[src/rtl/mem_access_stage.sv]
// MEM-stage data-memory access controller for the 5-stage MIPS pipeline.
// Issues one req/ack transaction per load/store and stalls the pipeline until it
// completes. It also handles byte/half/word lanes, load extension and an access timeout.
module mem_access_stage #(
    parameter int unsigned TIMEOUT = 255,
    parameter int unsigned CNT_W   = 8
) (
    input  logic        clk,
    input  logic        reset,
    input  logic        in_valid,
    input  logic        mem_rd_i,
    input  logic        mem_wr_i,
    input  logic [1:0]  size_i,
    input  logic        sext_i,
    input  logic [31:0] addr_i,
    input  logic [31:0] wdata_i,
    input  logic [31:0] alures_i,
    input  logic [1:0]  memtoreg_i,
    input  logic        regwr_i,
    output logic        mem_req,
    output logic        mem_we,
    output logic [31:0] mem_addr,
    output logic [3:0]  mem_be,
    output logic [31:0] mem_wdata,
    input  logic [31:0] mem_rdata,
    input  logic        mem_ack,
    output logic        stall_o,
    output logic [31:0] alures_o,
    output logic [1:0]  memtoreg_o,
    output logic        regwr_o,
    output logic [31:0] ldata_o,
    output logic        misalign_o,
    output logic        bus_err_o
);

    localparam logic [CNT_W-1:0] TimeoutCnt = CNT_W'(TIMEOUT);

    typedef enum logic [1:0] {StIdle, StBusy, StDone} state_e;

    state_e            state_q, state_d;
    logic              mem_req_q, mem_req_d;
    logic              mem_we_q, mem_we_d;
    logic [31:0]       mem_addr_q, mem_addr_d;
    logic [3:0]        mem_be_q, mem_be_d;
    logic [31:0]       mem_wdata_q, mem_wdata_d;
    logic [31:0]       rdata_q, rdata_d;
    logic [CNT_W-1:0]  cnt_q, cnt_d;
    logic              bus_err_q, bus_err_d;
    // Byte offset, size and extension mode of the access in flight, for load extraction.
    logic [1:0]        off_q, off_d;
    logic [1:0]        size_q, size_d;
    logic              sext_q, sext_d;

    logic              acc;
    logic              misalign;
    logic              is_byte;
    logic              is_half;
    logic              stall;
    logic [3:0]        be_lane;
    logic [31:0]       wdata_lane;
    logic [7:0]        ld_byte;
    logic [15:0]       ld_half;
    logic [31:0]       load_ext;

    assign is_byte  = (size_i == 2'b00);
    assign is_half  = (size_i == 2'b01);
    assign acc      = in_valid & (mem_rd_i | mem_wr_i);
    assign misalign = acc & ((size_i[1] & (addr_i[1:0] != 2'b00)) | (is_half & addr_i[0]));

    // Store lane enables and lane-replicated write data for the current instruction.
    always_comb begin
        be_lane    = 4'b1111;
        wdata_lane = wdata_i;
        if (is_byte) begin
            be_lane    = 4'b0001 << addr_i[1:0];
            wdata_lane = {4{wdata_i[7:0]}};
        end else if (is_half) begin
            be_lane    = addr_i[1] ? 4'b1100 : 4'b0011;
            wdata_lane = {2{wdata_i[15:0]}};
        end
    end

    // Pick the addressed byte/halfword out of the returned word and extend it.
    always_comb begin
        ld_byte  = mem_rdata[7:0];
        case (off_q)
            2'b01:   ld_byte = mem_rdata[15:8];
            2'b10:   ld_byte = mem_rdata[23:16];
            2'b11:   ld_byte = mem_rdata[31:24];
            default: ld_byte = mem_rdata[7:0];
        endcase
        ld_half  = off_q[1] ? mem_rdata[31:16] : mem_rdata[15:0];
        load_ext = mem_rdata;
        if (size_q == 2'b00) begin
            load_ext = {{24{sext_q & ld_byte[7]}}, ld_byte};
        end else if (size_q == 2'b01) begin
            load_ext = {{16{sext_q & ld_half[15]}}, ld_half};
        end
    end

    // Access FSM: next state, registered bus outputs and stall.
    always_comb begin
        state_d     = state_q;
        mem_req_d   = mem_req_q;
        mem_we_d    = mem_we_q;
        mem_addr_d  = mem_addr_q;
        mem_be_d    = mem_be_q;
        mem_wdata_d = mem_wdata_q;
        rdata_d     = rdata_q;
        cnt_d       = cnt_q;
        bus_err_d   = 1'b0;
        off_d       = off_q;
        size_d      = size_q;
        sext_d      = sext_q;
        stall       = 1'b0;
        case (state_q)
            StIdle: begin
                if (acc && !misalign) begin
                    stall       = 1'b1;
                    state_d     = StBusy;
                    mem_req_d   = 1'b1;
                    mem_we_d    = mem_wr_i;
                    mem_addr_d  = {addr_i[31:2], 2'b00};
                    mem_be_d    = be_lane;
                    mem_wdata_d = wdata_lane;
                    cnt_d       = '0;
                    off_d       = addr_i[1:0];
                    size_d      = size_i;
                    sext_d      = sext_i;
                end
            end
            StBusy: begin
                stall = 1'b1;
                // An ack on the timeout cycle still completes the access normally.
                if (mem_ack) begin
                    if (!mem_we_q) begin
                        rdata_d = load_ext;
                    end
                    mem_req_d = 1'b0;
                    state_d   = StDone;
                end else if (cnt_q == TimeoutCnt) begin
                    mem_req_d = 1'b0;
                    bus_err_d = 1'b1;
                    state_d   = StDone;
                end else begin
                    cnt_d = cnt_q + CNT_W'(1);
                end
            end
            StDone: begin
                state_d = StIdle;
            end
            default: begin
                state_d = StIdle;
            end
        endcase
    end

    // State registers; asynchronous reset drops any outstanding request at once.
    always_ff @(posedge clk or posedge reset) begin
        if (reset) begin
            state_q     <= StIdle;
            mem_req_q   <= 1'b0;
            mem_we_q    <= 1'b0;
            mem_addr_q  <= '0;
            mem_be_q    <= '0;
            mem_wdata_q <= '0;
            rdata_q     <= '0;
            cnt_q       <= '0;
            bus_err_q   <= 1'b0;
            off_q       <= '0;
            size_q      <= '0;
            sext_q      <= 1'b0;
        end else begin
            state_q     <= state_d;
            mem_req_q   <= mem_req_d;
            mem_we_q    <= mem_we_d;
            mem_addr_q  <= mem_addr_d;
            mem_be_q    <= mem_be_d;
            mem_wdata_q <= mem_wdata_d;
            rdata_q     <= rdata_d;
            cnt_q       <= cnt_d;
            bus_err_q   <= bus_err_d;
            off_q       <= off_d;
            size_q      <= size_d;
            sext_q      <= sext_d;
        end
    end

    assign mem_req    = mem_req_q;
    assign mem_we     = mem_we_q;
    assign mem_addr   = mem_addr_q;
    assign mem_be     = mem_be_q;
    assign mem_wdata  = mem_wdata_q;
    assign stall_o    = stall;
    assign alures_o   = alures_i;
    assign memtoreg_o = memtoreg_i;
    assign regwr_o    = regwr_i & ~stall & ~misalign & ~bus_err_q;
    assign ldata_o    = rdata_q;
    assign misalign_o = misalign;
    assign bus_err_o  = bus_err_q;

endmodule

[config.mk]
export PLATFORM = ihp-sg13g2
export DESIGN_NAME = mem_access_stage
export DESIGN_NICKNAME = d
export VERILOG_FILES = /design/src/rtl/mem_access_stage.sv
export SDC_FILE = /design/constraint.sdc
export NUM_CORES = 1
export LEC_CHECK = 0
export ABC_AREA = 1
export BUFFER_PORTS_ARGS = -buffer_cell sg13g2_buf_4
export CAP_MARGIN = 15
export CORE_MARGIN = 20
export CORE_UTILIZATION = 53
export DETAILED_ROUTE_END_ITERATION = 8
export PLACE_DENSITY = 0.95
export SLEW_MARGIN = 40
export SYNTH_ARGS = -nofsm -noshare
export SYNTH_HDL_FRONTEND = slang
export SYNTH_SLANG_ARGS = --single-unit
[constraint.sdc]
create_clock -name clk -period 7.4 [get_ports clk]
set_clock_uncertainty 0.1 [all_clocks]
set_input_delay 0.74 -clock clk [delete_from_list [all_inputs] [get_ports clk]]
set_output_delay 0.74 -clock clk [all_outputs]
set_load 0.02 [all_outputs]
[ihp-sg13g2_excerpts/config.mk]
# Excerpt of ihp-sg13g2/config.mk
# A value set with ?= is a default, which the design's own settings replace.
export DONT_USE_CELLS += \
sg13g2_lgcp_1 \
sg13g2_sighold \
sg13g2_slgcp_1 \
sg13g2_dfrbp_2
export CORE_MARGIN ?= 17.5
export PLACE_DENSITY ?= 0.65
export MIN_ROUTING_LAYER    ?= Metal2
export MAX_ROUTING_LAYER    ?= Metal5
[ihp-sg13g2_excerpts/tech.lef]
# Excerpt of ihp-sg13g2/lef/sg13g2_tech.lef
LAYER Metal1
  TYPE ROUTING ;
  DIRECTION HORIZONTAL ;
  PITCH 0.42 ;
  WIDTH 0.16 ;
END Metal1
LAYER Metal2
  TYPE ROUTING ;
  DIRECTION VERTICAL ;
  PITCH 0.48 ;
  WIDTH 0.20 ;
END Metal2
LAYER Metal3
  TYPE ROUTING ;
  DIRECTION HORIZONTAL ;
  PITCH 0.42 ;
  WIDTH 0.20 ;
END Metal3
LAYER Metal4
  TYPE ROUTING ;
  DIRECTION VERTICAL ;
  PITCH 0.48 ;
  WIDTH 0.20 ;
END Metal4
LAYER Metal5
  TYPE ROUTING ;
  DIRECTION HORIZONTAL ;
  PITCH 0.42 ;
  WIDTH 0.20 ;
END Metal5
# Excerpt of ihp-sg13g2/lef/sg13g2_stdcell.lef
SITE CoreSite
  CLASS CORE ;
  SIZE 0.48 BY 3.78 ;
END CoreSite
[ihp-sg13g2_excerpts/setRC.tcl]
# Excerpt of ihp-sg13g2/setRC.tcl
# kohm/um and pF/um, for estimates until the routed wires are extracted.
set_layer_rc -layer Metal2 -resistance 2.53519E-03 -capacitance 1.69121E-04
set_layer_rc -layer Metal3 -resistance 1.54329E-03 -capacitance 1.82832E-04
set_layer_rc -layer Metal4 -resistance 6.31424E-04 -capacitance 1.66454E-04
set_layer_rc -layer Metal5 -resistance 6.84051E-04 -capacitance 8.57431E-05
set_wire_rc -signal -resistance 2.07259E-03 -capacitance 1.73072E-04
set_wire_rc -clock -resistance 2.48603E-03 -capacitance 1.44812E-04
[ihp-sg13g2_excerpts/cells.lib]
/* Excerpt of the cell library that the flow read, with its values unchanged. It holds, for a
   selection of cell families, the type with the most total area after synthesis (run 1). Some cells
   of the worst setup path after synthesis (run 1) are included. Delay tables are given for some
   arcs of that path. Further tables are examples, with their first few index points only.
   Everything else is left out. */
/* ihp-sg13g2/lib/sg13g2_stdcell_typ_1p20V_25C.lib */
library (sg13g2_stdcell_typ_1p20V_25C) {
  delay_model : table_lookup;
  capacitive_load_unit (1,pf);
  leakage_power_unit : "1pW";
  time_unit : "1ns";
  voltage_unit : "1V";
  nom_temperature : 25;
  nom_voltage : 1.2;
  operating_conditions (sg13g2_stdcell_typ_1p20V_25C) {
    process : 1;
    temperature : 25;
    voltage : 1.2;
  }
  lu_table_template (TIMING_DELAY_7x7ds1) {
    variable_1 : input_net_transition;
    variable_2 : total_output_net_capacitance;
  }
  power_lut_template (passive_POWER_7x1ds1) {
    variable_1 : input_transition_time;
  }
  cell (sg13g2_a21oi_1) {
    area : 9.072;
    cell_leakage_power : 114.477;
    pin (Y) {
      direction : "output";
      function : "!((A1*A2)+B1)";
    }
    pin (A1) {
      direction : "input";
      capacitance : 0.00301392;
    }
    pin (A2) {
      direction : "input";
      capacitance : 0.00304949;
    }
    pin (B1) {
      direction : "input";
      capacitance : 0.00287829;
    }
  }
  cell (sg13g2_buf_4) {
    area : 14.5152;
    pin (X) {
      direction : "output";
      function : "A";
      timing () {
        related_pin : "A";
        timing_sense : positive_unate;
        timing_type : combinational;
        cell_rise (TIMING_DELAY_7x7ds1) {
          index_1 ("0.0186, 0.0966, 0.174, 0.3294, 0.6408, 1.263, 2.5074");
          index_2 ("0.001, 0.0936, 0.156, 0.2592, 0.432, 0.72, 1.2");
          values ( \
            "0.0708627, 0.146472, 0.190494, 0.262318, 0.382614, 0.582578, 0.915767", \
            "0.112562, 0.189354, 0.233147, 0.305124, 0.425221, 0.625319, 0.958699", \
            "0.142069, 0.221334, 0.264958, 0.336668, 0.456993, 0.657009, 0.989728", \
            "0.186016, 0.270647, 0.313167, 0.384914, 0.504516, 0.704125, 1.03711", \
            "0.250398, 0.343617, 0.387176, 0.458528, 0.576566, 0.774763, 1.10751", \
            "0.343592, 0.452729, 0.497676, 0.567669, 0.685707, 0.882699, 1.21466", \
            "0.476174, 0.609273, 0.659483, 0.731131, 0.84833, 1.04444, 1.3752" \
          );
        }
      }
    }
    pin (A) {
      direction : "input";
      capacitance : 0.00370215;
    }
  }
  cell (sg13g2_dfrbpq_1) {
    area : 48.9888;
    cell_leakage_power : 510.516;
    pin (Q) {
      direction : "output";
      function : "IQ";
    }
    pin (CLK) {
      direction : "input";
      capacitance : 0.00276968;
      internal_power () {
        rise_power (passive_POWER_7x1ds1) {
          index_1 ("0.0186, 0.0966, 0.174");
          values ( \
            "0.0110468, 0.0106605, 0.0106869" \
          );
        }
      }
    }
    pin (D) {
      direction : "input";
      capacitance : 0.00141962;
    }
    pin (RESET_B) {
      direction : "input";
      capacitance : 0.00508666;
    }
    ff (IQ,IQN) {
      clear : "RESET_B'";
      clocked_on : "CLK";
      next_state : "D";
    }
  }
  cell (sg13g2_mux2_1) {
    area : 18.144;
    cell_leakage_power : 246.339;
    pin (X) {
      direction : "output";
      function : "(!S*A0)+(S*A1)";
    }
    pin (A0) {
      direction : "input";
      capacitance : 0.00278055;
    }
    pin (A1) {
      direction : "input";
      capacitance : 0.00288461;
    }
    pin (S) {
      direction : "input";
      capacitance : 0.00505031;
    }
  }
  cell (sg13g2_nor4_1) {
    area : 10.8864;
    pin (Y) {
      direction : "output";
      function : "!(A+B+C+D)";
      timing () {
        related_pin : "D";
        timing_sense : negative_unate;
        timing_type : combinational;
        cell_rise (TIMING_DELAY_7x7ds1) {
          index_1 ("0.0186, 0.0966, 0.174, 0.3294, 0.6408, 1.263, 2.5074");
          index_2 ("0.001, 0.0234, 0.039, 0.0648, 0.108, 0.18, 0.3");
          values ( \
            "0.0712824, 0.340684, 0.524092, 0.827121, 1.33399, 2.17858, 3.58569", \
            "0.0957404, 0.36616, 0.550425, 0.854404, 1.36177, 2.2068, 3.61504", \
            "0.114737, 0.393262, 0.577371, 0.881373, 1.38924, 2.23396, 3.64324", \
            "0.142229, 0.450934, 0.636209, 0.939482, 1.44672, 2.29249, 3.70033", \
            "0.181979, 0.553765, 0.752806, 1.06226, 1.56895, 2.41377, 3.82111", \
            "0.239627, 0.705366, 0.941185, 1.28362, 1.81035, 2.65385, 4.05714", \
            "0.326447, 0.919395, 1.21411, 1.62979, 2.23262, 3.13332, 4.55137" \
          );
        }
      }
    }
    pin (A) {
      direction : "input";
      capacitance : 0.00298675;
    }
    pin (B) {
      direction : "input";
      capacitance : 0.003003;
    }
    pin (C) {
      direction : "input";
      capacitance : 0.00297233;
    }
    pin (D) {
      direction : "input";
      capacitance : 0.00283259;
    }
  }
}
* Cells and area after synthesis (run 1), for the excerpt's cell types *
cells by type
  cell type         number  area (µm²)
  dfrbpq_1          116     5682.7
  mux2_1            40      725.8
  a21oi_1           68      616.9
  buf_4             3       43.5
  nor4_1            1       10.9
  other types (20)  397     3201.4
  all cells         625     10281.2

* Worst setup path after synthesis (run 1), arc by arc *
OpenSTA, ideal clock, no wires.

start of the path
  kind = in2out
  input arrival = 0.7400 ns

arcs
  cell type  pins     edge in and out  slew at the input (ns)  output load (pF)  cell delay (ns)
  buf_4      A to X   rise to rise     0.0000                  0.0290            0.0837
  inv_1      A to Y   rise to fall     0.0450                  0.0142            0.0626
  nand2_1    B to Y   fall to rise     0.0534                  0.0112            0.0706
  a22oi_1    B2 to Y  rise to fall     0.0641                  0.0057            0.0711
  nand2_1    B to Y   fall to rise     0.0656                  0.0027            0.0475
  buf_2      A to X   rise to rise     0.0339                  0.0268            0.1030
  buf_2      A to X   rise to rise     0.0655                  0.0283            0.1208
  nand2_1    A to Y   rise to fall     0.0692                  0.0227            0.1479
  nor4_1     D to Y   fall to rise     0.1434                  0.0200            0.3408

end of the path
  arrival = 1.7880 ns
  required time = 6.5600 ns
  setup slack = 4.7720 ns

==> results of run 1 <==
## cells by family after synthesis
group,count (synthesis)
flops,116
mux,40
compound gates,149
other cells,1
buf+inv,122
simple gates,197
## where the power goes
part	switching [mW]	internal (mW)
registers	0.110	1.16
clock network	0.261	0.644
logic	0.384	0.354
## how the worst max path moves through the flow
stage | to | startpoint | slack [ns] | depth (start not counted)
after floorplan | bus_err_o | reset | 4.36 | 1
after global placement | regwr_o | size_i[1] | 4.85 | 8
after detailed placement | mem_addr[18] | size_i[1] | 4.74 | 10
after CTS | regwr_o | size_i[1] | 4.80 | 8
after global routing | regwr_o | size_i[1] | 4.66 | 8
final | regwr_o | size_i[1] | 4.80 | 8
## registers in the layout (all words and copies together) (netlist names), 2 cells and up
register	count
mem_be	4
cnt_q	8
mem_addr	30
off_q	2
size_q	2
ldata_o	32
mem_wdata	32
state_q	2
## routing by layer
| layer | GRT usage (%) | part of all wire (%) | up-vias |
|---|---|---|---|
| Metal4 | 1.08 | 6.3 | 2 |
| Metal5 | 0 | 0.030 | - |
| Metal1 | - | - | 2669 |
| Metal3 | 16.7 | 40 | 336 |
| Metal2 | 33.5 | 54 | 2771 |
## final cells by class
| type | instances | share of cell area [%] |
|---|---|---|
| Inverter | 50 | 1.84 |
| Tie cell | 2 | 0.0982 |
| Timing Repair Buffer | 272 | 23.6 |
| Clock inverter | 12 | 0.442 |
| Clock buffer | 49 | 10.2 |
| Multi-Input combinational cell | 386 | 25.4 |
| Sequential cell | 116 | 38.4 |
## cell usage after synthesis
cell type / instances
buf_4: 3
nor2_1: 42
nor3_2: 1
a22oi_1: 26
nor4_1: 1
nor2_2: 2
o21ai_1: 44
buf_2: 14
nand3_1: 32
and3_1: 1
nand2b_1: 14
nor3_1: 6
nand2_2: 2
nor2b_1: 4
a221oi_1: 3
nand4_1: 1
nand2_1: 84
dfrbpq_1: 116
tielo: 1
a21oi_1: 68
buf_1: 55
inv_1: 50
and2_1: 7
mux2_1: 40
a21o_1: 8
## critical path, delay by kind of cell
family | cells | cell delay, ns
compound gates | 1 | 0.19
buf+inv | 3 | 0.24
simple gates | 4 | 0.59
==> flow_summary.json, run 1 <==
{
  "grt_pass1_wl_um": 43500,
  "fillers": 662,
  "clkTransAtPathRegs_ns": 0.03,
  "yosys.cell_types.count": 25,
  "clkLatencyLatePin_ns": 0.36,
  "synth_top_area_share_pct": 55.3,
  "ys_seq_area_share_pct": 55.3,
  "wl_per_cell_um": 33.4,
  "grt_overflow": 0,
  "synthSimpleGateAreaFrac_pct": 15.4,
  "end_kind": "output pin",
  "setup_ws_ns": 4.80,
  "crit_type": "in -> out",
  "hpwl_um": 22200,
  "cts_setup_buffers": 0,
  "worstPathCellList": "buf_4, inv_1, nand2_1, a22oi_1, nand2_1, nand2_1, nor4_1, buf_4",
  "regArea_um2": 5680,
  "report.final.slew_viol_count": 0,
  "die_w_um": 179,
  "ys.warnings.count": 1,
  "crit_path_max_incr_delay_ns": 0.24,
  "core_area_um2": 18900,
  "syn_area_um2": 10300,
  "reg2reg_depth": 9,
  "synth_compound_area_share_pct": 14.0,
  "syn2layout_area_growth_pct": 43.7,
  "rr_endpoint": "mem_wdata[11]",
  "multiInputGateArea_um2": 3750,
  "h-tree-depth": 5,
  "min_from": "mem_wdata[31]",
  "yosys-top-cells-area": "dfrbpq_1 (55%), mux2_1 (7.1%), a21oi_1 (6.0%)",
  "violations": "fanout limit",
  "finalPower_mw": 2.92,
  "dp.cells": 826,
  "grt_max_degree": 17,
  "port_buffers": 209,
  "worstMarginPinSlew_ns": 0.333,
  "final_area_um2": 14800,
  "yosysTopAreaCell": "dfrbpq_1",
  "antenna_left": 0,
  "power.density_nw_per_um2": 197,
  "outcome": "finished with violations",
  "syn_avg_cell_area_um2": 16.5,
  "rsz0062_at_grt": "false",
  "synth-xor-area-share_pct": 0,
  "via_count": 5778,
  "holdPathStages": 2,
  "finalNetCount": 1017,
  "fin_util_pct": 78.3,
  "drt_pass1_iterations": 5,
  "viasPerCell": 6.51,
  "diodes": 0,
  "drv_fanout": 1,
  "required_ns": 6.56,
  "nWellTaps": 0,
  "arrival_ns": 1.76,
  "final_common_cell": "buf_4",
  "die_h_um": 179,
  "wirelength_um": 29700,
  "wl_metal3_um": 11900,
  "setup_tns_ns": 0,
  "dp_slack_ns": 4.74,
  "path_max_fanout": 8,
  "io_pins": 280,
  "cts_tree": "built",
  "fin_crit_sh_pct": 35.2,
  "wl_metal4_um": 1880,
  "drtIter0Drc": 588,
  "whs_ns": 0.199,
  "hold_path.class": "reg -> reg",
  "worst_path_max_delay_cell": "nand2_1",
  "p_leak_nw": 421,
  "min_to": "mem_wdata[31]",
  "critPathMostFrequentCell": "nand2_1",
  "hold_violations": 0,
  "layout_common_cells": "buf_4 (209), dfrbpq_1 (116), nand2_1 (84)",
  "finalCriticalPeriod_ns": 2.60,
  "ctsHoldBuffers": 0,
  "grt_pass1_vias": 5700,
  "fmax_mhz": 384,
  "start_util_pct": 54.5,
  "synth_mux_area_share_pct": 7.06,
  "cts-root-buf": "buf_8",
  "synth_comb_area_leader": "simple AND/OR/NAND/NOR gates",
  "r2r_slack_ns": 5.60,
  "die_area_um2": 32100,
  "drcViolationCount": 0,
  "start_kind": "primary input",
  "drive_above_1_share_pct": 29.7,
  "postPlaceCellArea_um2": 13200,
  "antenna_found_initial": 0,
  "wl_metal2_um": 15900,
  "r2r-start": "state_q[1]",
  "ir_drop_uv": 3810,
  "ys_ff_latch": 116,
  "maxCapViolCount": 0,
  "place.gp.congestion": 0.598,
  "ctsLongestPathBuffers": 3,
  "maxSlewHeadroom_pct": 86.7,
  "netlist_instances": 625,
  "finalNonFillerCells": 887,
  "grt_use_total_pct": 12.3,
  "cts_buffers": 49,
  "rows": 36,
  "setup_viol_count_final": 0,
  "ctsResizeCount": 0,
  "cts.sinks": 116
}
(Power assumes the default switching activity.)
==> run 2, diff against run 1 <==
CORE_UTILIZATION = 49   (was 53)
PLACE_DENSITY = 0.91   (was 0.95)
clock period = 2.6 ns   (was 7.4 ns; I/O delays follow)
==> run 2 against run 1 <==
The flow still finishes with violations (fanout limit); first-iteration DRC count down 32%; core utilization down 1.9 points; wire length down 7.5%; sequential power rose to 2.8 times the previous value; setup slack worse by 3.9 ns; sequential share of layout area down 1.6 points; combinational power rose to 2.8 times the previous value; die area up 6.3%.
==> flow_summary.json, run 2 (synthesized netlist as in run 1, its figures left out) <==
{
  "outcome": "finished with violations",
  "violations": "fanout limit",
  "die_area_um2": 34200,
  "grt_use_total_pct": 10.6,
  "ir_drop_uv": 5240,
  "diodes": 0,
  "dp.cells": 829,
  "drt_pass1_iterations": 5,
  "hpwl_um": 20400,
  "antenna_left": 0,
  "rows": 37,
  "grt_pass1_vias": 5580,
  "wl_per_cell_um": 29.5,
  "ctsLongestPathBuffers": 3,
  "hold_violations": 0,
  "maxCapViolCount": 0,
  "clkLatencyLatePin_ns": 0.36,
  "drive_above_1_share_pct": 28.3,
  "layout_common_cells": "buf_4 (209), dfrbpq_1 (116), nand2_1 (84)",
  "start_kind": "flop",
  "ctsResizeCount": 0,
  "r2r_slack_ns": 1.02,
  "port_buffers": 209,
  "setup_tns_ns": 0,
  "fillers": 805,
  "via_count": 5533,
  "worstMarginPinSlew_ns": 0.434,
  "fmax_mhz": 592,
  "cts_buffers": 49,
  "place.gp.congestion": 0.559,
  "finalNonFillerCells": 929,
  "drtIter0Drc": 401,
  "min_from": "wdata_i[12]",
  "p_leak_nw": 460,
  "clkTransAtPathRegs_ns": 0.02,
  "die_h_um": 185,
  "setup_viol_count_final": 0,
  "power.density_nw_per_um2": 533,
  "final_common_cell": "buf_4",
  "io_pins": 280,
  "drcViolationCount": 0,
  "r2r-start": "state_q[0]",
  "maxSlewHeadroom_pct": 82.7,
  "end_kind": "output pin",
  "finalNetCount": 1059,
  "cp-startpoint": "state_q[0]",
  "required_ns": 2.24,
  "rsz0062_at_grt": "false",
  "die_w_um": 185,
  "cts-root-buf": "buf_8",
  "syn2layout_area_growth_pct": 50.1,
  "antenna_found_initial": 0,
  "grt_max_degree": 17,
  "crit_type": "reg -> out",
  "finalPower_mw": 8.23,
  "report.final.slew_viol_count": 0,
  "wirelength_um": 27400,
  "cts.sinks": 116,
  "core_area_um2": 20200,
  "nWellTaps": 0,
  "finalCriticalPeriod_ns": 1.69,
  "hold_path.class": "in -> reg",
  "arrival_ns": 1.33,
  "h-tree-depth": 5,
  "viasPerCell": 5.96,
  "start_util_pct": 50.9,
  "fin_util_pct": 76.4,
  "path_max_fanout": 8,
  "cts_tree": "built",
  "grt_pass1_wl_um": 40800,
  "fin_crit_sh_pct": 65.0,
  "drv_fanout": 1,
  "grt_overflow": 0
}
run 2: cell types whose count changed in the layout (fill, tap and decap cells not counted):
| cell | before | now |
|---|---|---|
| dlygate4sd3_1 | 0 | 39 |
| buf_1 | 63 | 66 |
run 2: worst paths after layout:
path                                 end  depth (start not counted)
max in group asynchronous   mem_wdata[4]                          5
max                              regwr_o                          6
max reg2reg                  ldata_o[15]                          8
min in group asynchronous     ldata_o[7]                          3
min                        mem_wdata[28]                          3
min reg2reg                mem_wdata[26]                          2
run 2: report_power, final:
part | switching [mW] | internal (mW)
Clock | 0.708 | 1.83
Combinational | 1.06 | 1.04
Sequential | 0.280 | 3.31
run 2: stage by stage:
stage / hold slack, ns / worst slack, ns / area (um2)
after CTS: 0.000855 / 0.907 / 15400
after detailed placement: 0.184 / 0.562 / 13200
after global placement: 0.182 / 0.667 / 13200
final: 0.0191 / 0.910 / 15400
after global routing: 0.00102 / 0.799 / 15400
after floorplan: 0.179 / 0.0434 / 10300
run 2: cell type report:
class	count	area (um2)	area share, %
sequential	116	5680	36.8
timing repair buffer	314	4150	26.9
multi-input combinational	386	3750	24.3
clock buffer	49	1500	9.74
inverter	50	272	1.76
clock inverter	12	65.3	0.423
tie	2	14.5	0.0940
run 2: worst max-delay path, cell delays in order, from the launching register on:
cell and delay, ns:
dfrbpq_1 0.17, nor2b_1 0.12, inv_1 0.06, buf_1 0.16
nand2_1 0.14, nor4_1 0.17, buf_4 0.16
run 2: layer usage:
metal,global-route usage [%],vias to the layer above,wire [um]
Metal1,-,2759,-
Metal2,28.9,2542,15100
Metal3,14.8,229,10800
Metal4,0.624,3,1490
Metal5,0,-,4
run 2: timing repair:
item,4_1_cts,5_1_grt
hold endpoints to repair,38,1
setup buffers,0,0
hold buffers,38,1
setup endpoints to repair,0,0
==> run 3, diff against run 2 <==
clock period = 1.7 ns   (was 2.6 ns; I/O delays follow)
==> run 3 against run 2 <==
The flow still finishes with violations (fanout limit); sequential share of layout area is 2.1 points lower; clock power is 56% higher; first-iteration DRC count is 25% higher; die area stayed put; non-clock buffer count is 61 higher; sequential power is 53% higher; via count is 11% higher; count of clock-buffer cells in the layout stayed put; critical path depth stayed put; hold slack worse by 0.0069 ns; wire length is 16% higher; final area is 6.1% higher.
==> flow_summary.json, run 3 (synthesized netlist as in run 1, its figures left out) <==
{
  "grt_use_total_pct": 12.3,
  "setup_viol_count_final": 0,
  "grt_overflow": 0,
  "grt_max_degree": 17,
  "report.final.slew_viol_count": 0,
  "drive_above_1_share_pct": 27.2,
  "start_kind": "flop",
  "crit_type": "reg -> out",
  "dp_slack_ns": 0.153,
  "layout_common_cells": "buf_4 (210), dfrbpq_1 (116), dlygate4sd3_1 (90)",
  "wl_metal2_um": 17400,
  "port_buffers": 209,
  "place.gp.congestion": 0.543,
  "wl_per_cell_um": 32.2,
  "fin_crit_sh_pct": 97.4,
  "drv_fanout": 1,
  "required_ns": 1.43,
  "drtIter0Drc": 500,
  "viasPerCell": 6.21,
  "final_common_cell": "buf_4",
  "r2r-start": "state_q[0]",
  "maxSlewHeadroom_pct": 82.9,
  "setup_ws_ns": 0.0449,
  "die_area_um2": 34200,
  "maxCapViolCount": 0,
  "start_util_pct": 50.9,
  "end_kind": "output pin",
  "via_count": 6143,
  "cts.sinks": 116,
  "syn2layout_area_growth_pct": 59.3,
  "wl_metal4_um": 3050,
  "maxUsedRoutingLayer": "Metal5",
  "ctsLongestPathBuffers": 3,
  "rr_endpoint": "mem_wdata[16]",
  "crit_buf_inv": 3,
  "cts-root-buf": "buf_8",
  "finalCriticalPeriod_ns": 1.66,
  "wl_metal3_um": 11500,
  "outcome": "finished with violations",
  "grt_pass1_wl_um": 46400,
  "cts_buffers": 49,
  "die_w_um": 185,
  "cp-startpoint": "state_q[0]",
  "core_area_um2": 20200,
  "violations": "fanout limit",
  "rsz0062_at_grt": "false",
  "worstPathCellList": "nor2b_1, inv_1, buf_1, nand2_1, nor4_1, buf_4",
  "diodes": 0,
  "path_max_fanout": 8,
  "grt_pass1_vias": 5987,
  "io_pins": 280,
  "power.density_nw_per_um2": 785,
  "wirelength_um": 31900,
  "die_h_um": 185,
  "antenna_left": 0,
  "p_leak_nw": 439,
  "hpwl_um": 20700,
  "crit_path_max_incr_delay_ns": 0.20,
  "clkLatencyLatePin_ns": 0.36,
  "setup_tns_ns": 0,
  "reg2reg_depth": 7,
  "drt_pass1_iterations": 5,
  "nWellTaps": 0,
  "r2r_slack_ns": 0.14,
  "hold_violations": 0,
  "worst_path_max_delay_cell": "nor4_1",
  "ir_drop_uv": 11700,
  "cts_tree": "built",
  "crit_cells": 6,
  "setup.worst_path.end": "regwr_o",
  "cp_top_family": "simple AND/OR/NAND/NOR gates",
  "hold_path.class": "in -> reg",
  "h-tree-depth": 5,
  "clkTransAtPathRegs_ns": 0.03,
  "finalNetCount": 1120,
  "arrival_ns": 1.39,
  "antenna_found_initial": 0,
  "fmax_mhz": 604,
  "worstMarginPinSlew_ns": 0.430,
  "rows": 37,
  "fillers": 657,
  "drcViolationCount": 0
}
==> run 3: cell count changes in the layout (fill, tap and decap cells not counted), sizes merged <==
cell         before  now
buf             324  334
dlygate4sd3      39   90
==> run 3: area by class of cell <==
type	count	area (um2)	area share [%]
flip-flops and latches	116	5680	34.7
clock inverters	12	65.3	0.399
tie cells	2	14.5	0.0886
inverters	50	276	1.68
clock buffers	49	1500	9.18
multi-input cells	386	3750	22.9
repair buffers	375	5080	31.0
==> run 3: how the worst min path moves through the flow <==
stage	startpoint	end	slack, ns	depth (start not counted)
floorplan	size_q[0]	size_q[0]	0.18	2
global placement	mem_wdata[28]	mem_wdata[28]	0.18	2
detailed placement	mem_wdata[28]	mem_wdata[28]	0.19	2
CTS	size_i[1]	mem_wdata[20]	0.0003	3
global route	size_i[1]	mem_wdata[20]	0.002	3
finish	size_i[1]	mem_wdata[20]	0.01	3
==> run 3: layer usage <==
metal   vias up  GRT usage, %
Metal4        2          1.87
Metal1     2883             -
Metal5        -             0
Metal2     2871          34.8
Metal3      387          15.2
==> run 3: stage by stage <==
stage / hold slack, ns / std cells / power [mW] / instance area, um2 / utilization (%)
finish: 0.0123 / 990 / 12.9 / 16400 / 81.0
global route: 0.00229 / 990 / 13.3 / 16400 / 81.0
CTS: 0.000350 / 986 / 12.8 / 16300 / 80.7
detailed placement: 0.186 / 836 / 8.63 / 13300 / 65.8
global placement: 0.182 / 836 / 8.55 / 13300 / 65.8
floorplan: 0.179 / 626 / 6.94 / 10300 / -
==> run 3: worst min-delay path: stages <==
cell and delay (ns):
buf_4 0.08, o21ai_1 0.13, o21ai_1 0.06
==> run 3: repair_timing <==
action	CTS	global route
hold endpoints to repair	93	1
resized for setup	0	2
setup buffers	0	3
hold buffers	89	1
endpoints found under the setup margin	0	3
==> run 3: where the power goes <==
| group | internal, mW | switching [mW] | total (mW) |
|---|---|---|---|
| sequential | 5.06 | 0.451 | 5.51 |
| combinational | 1.69 | 1.71 | 3.39 |
| clock | 2.80 | 1.15 | 3.95 |
| total | 9.55 | 3.31 | 12.9 |
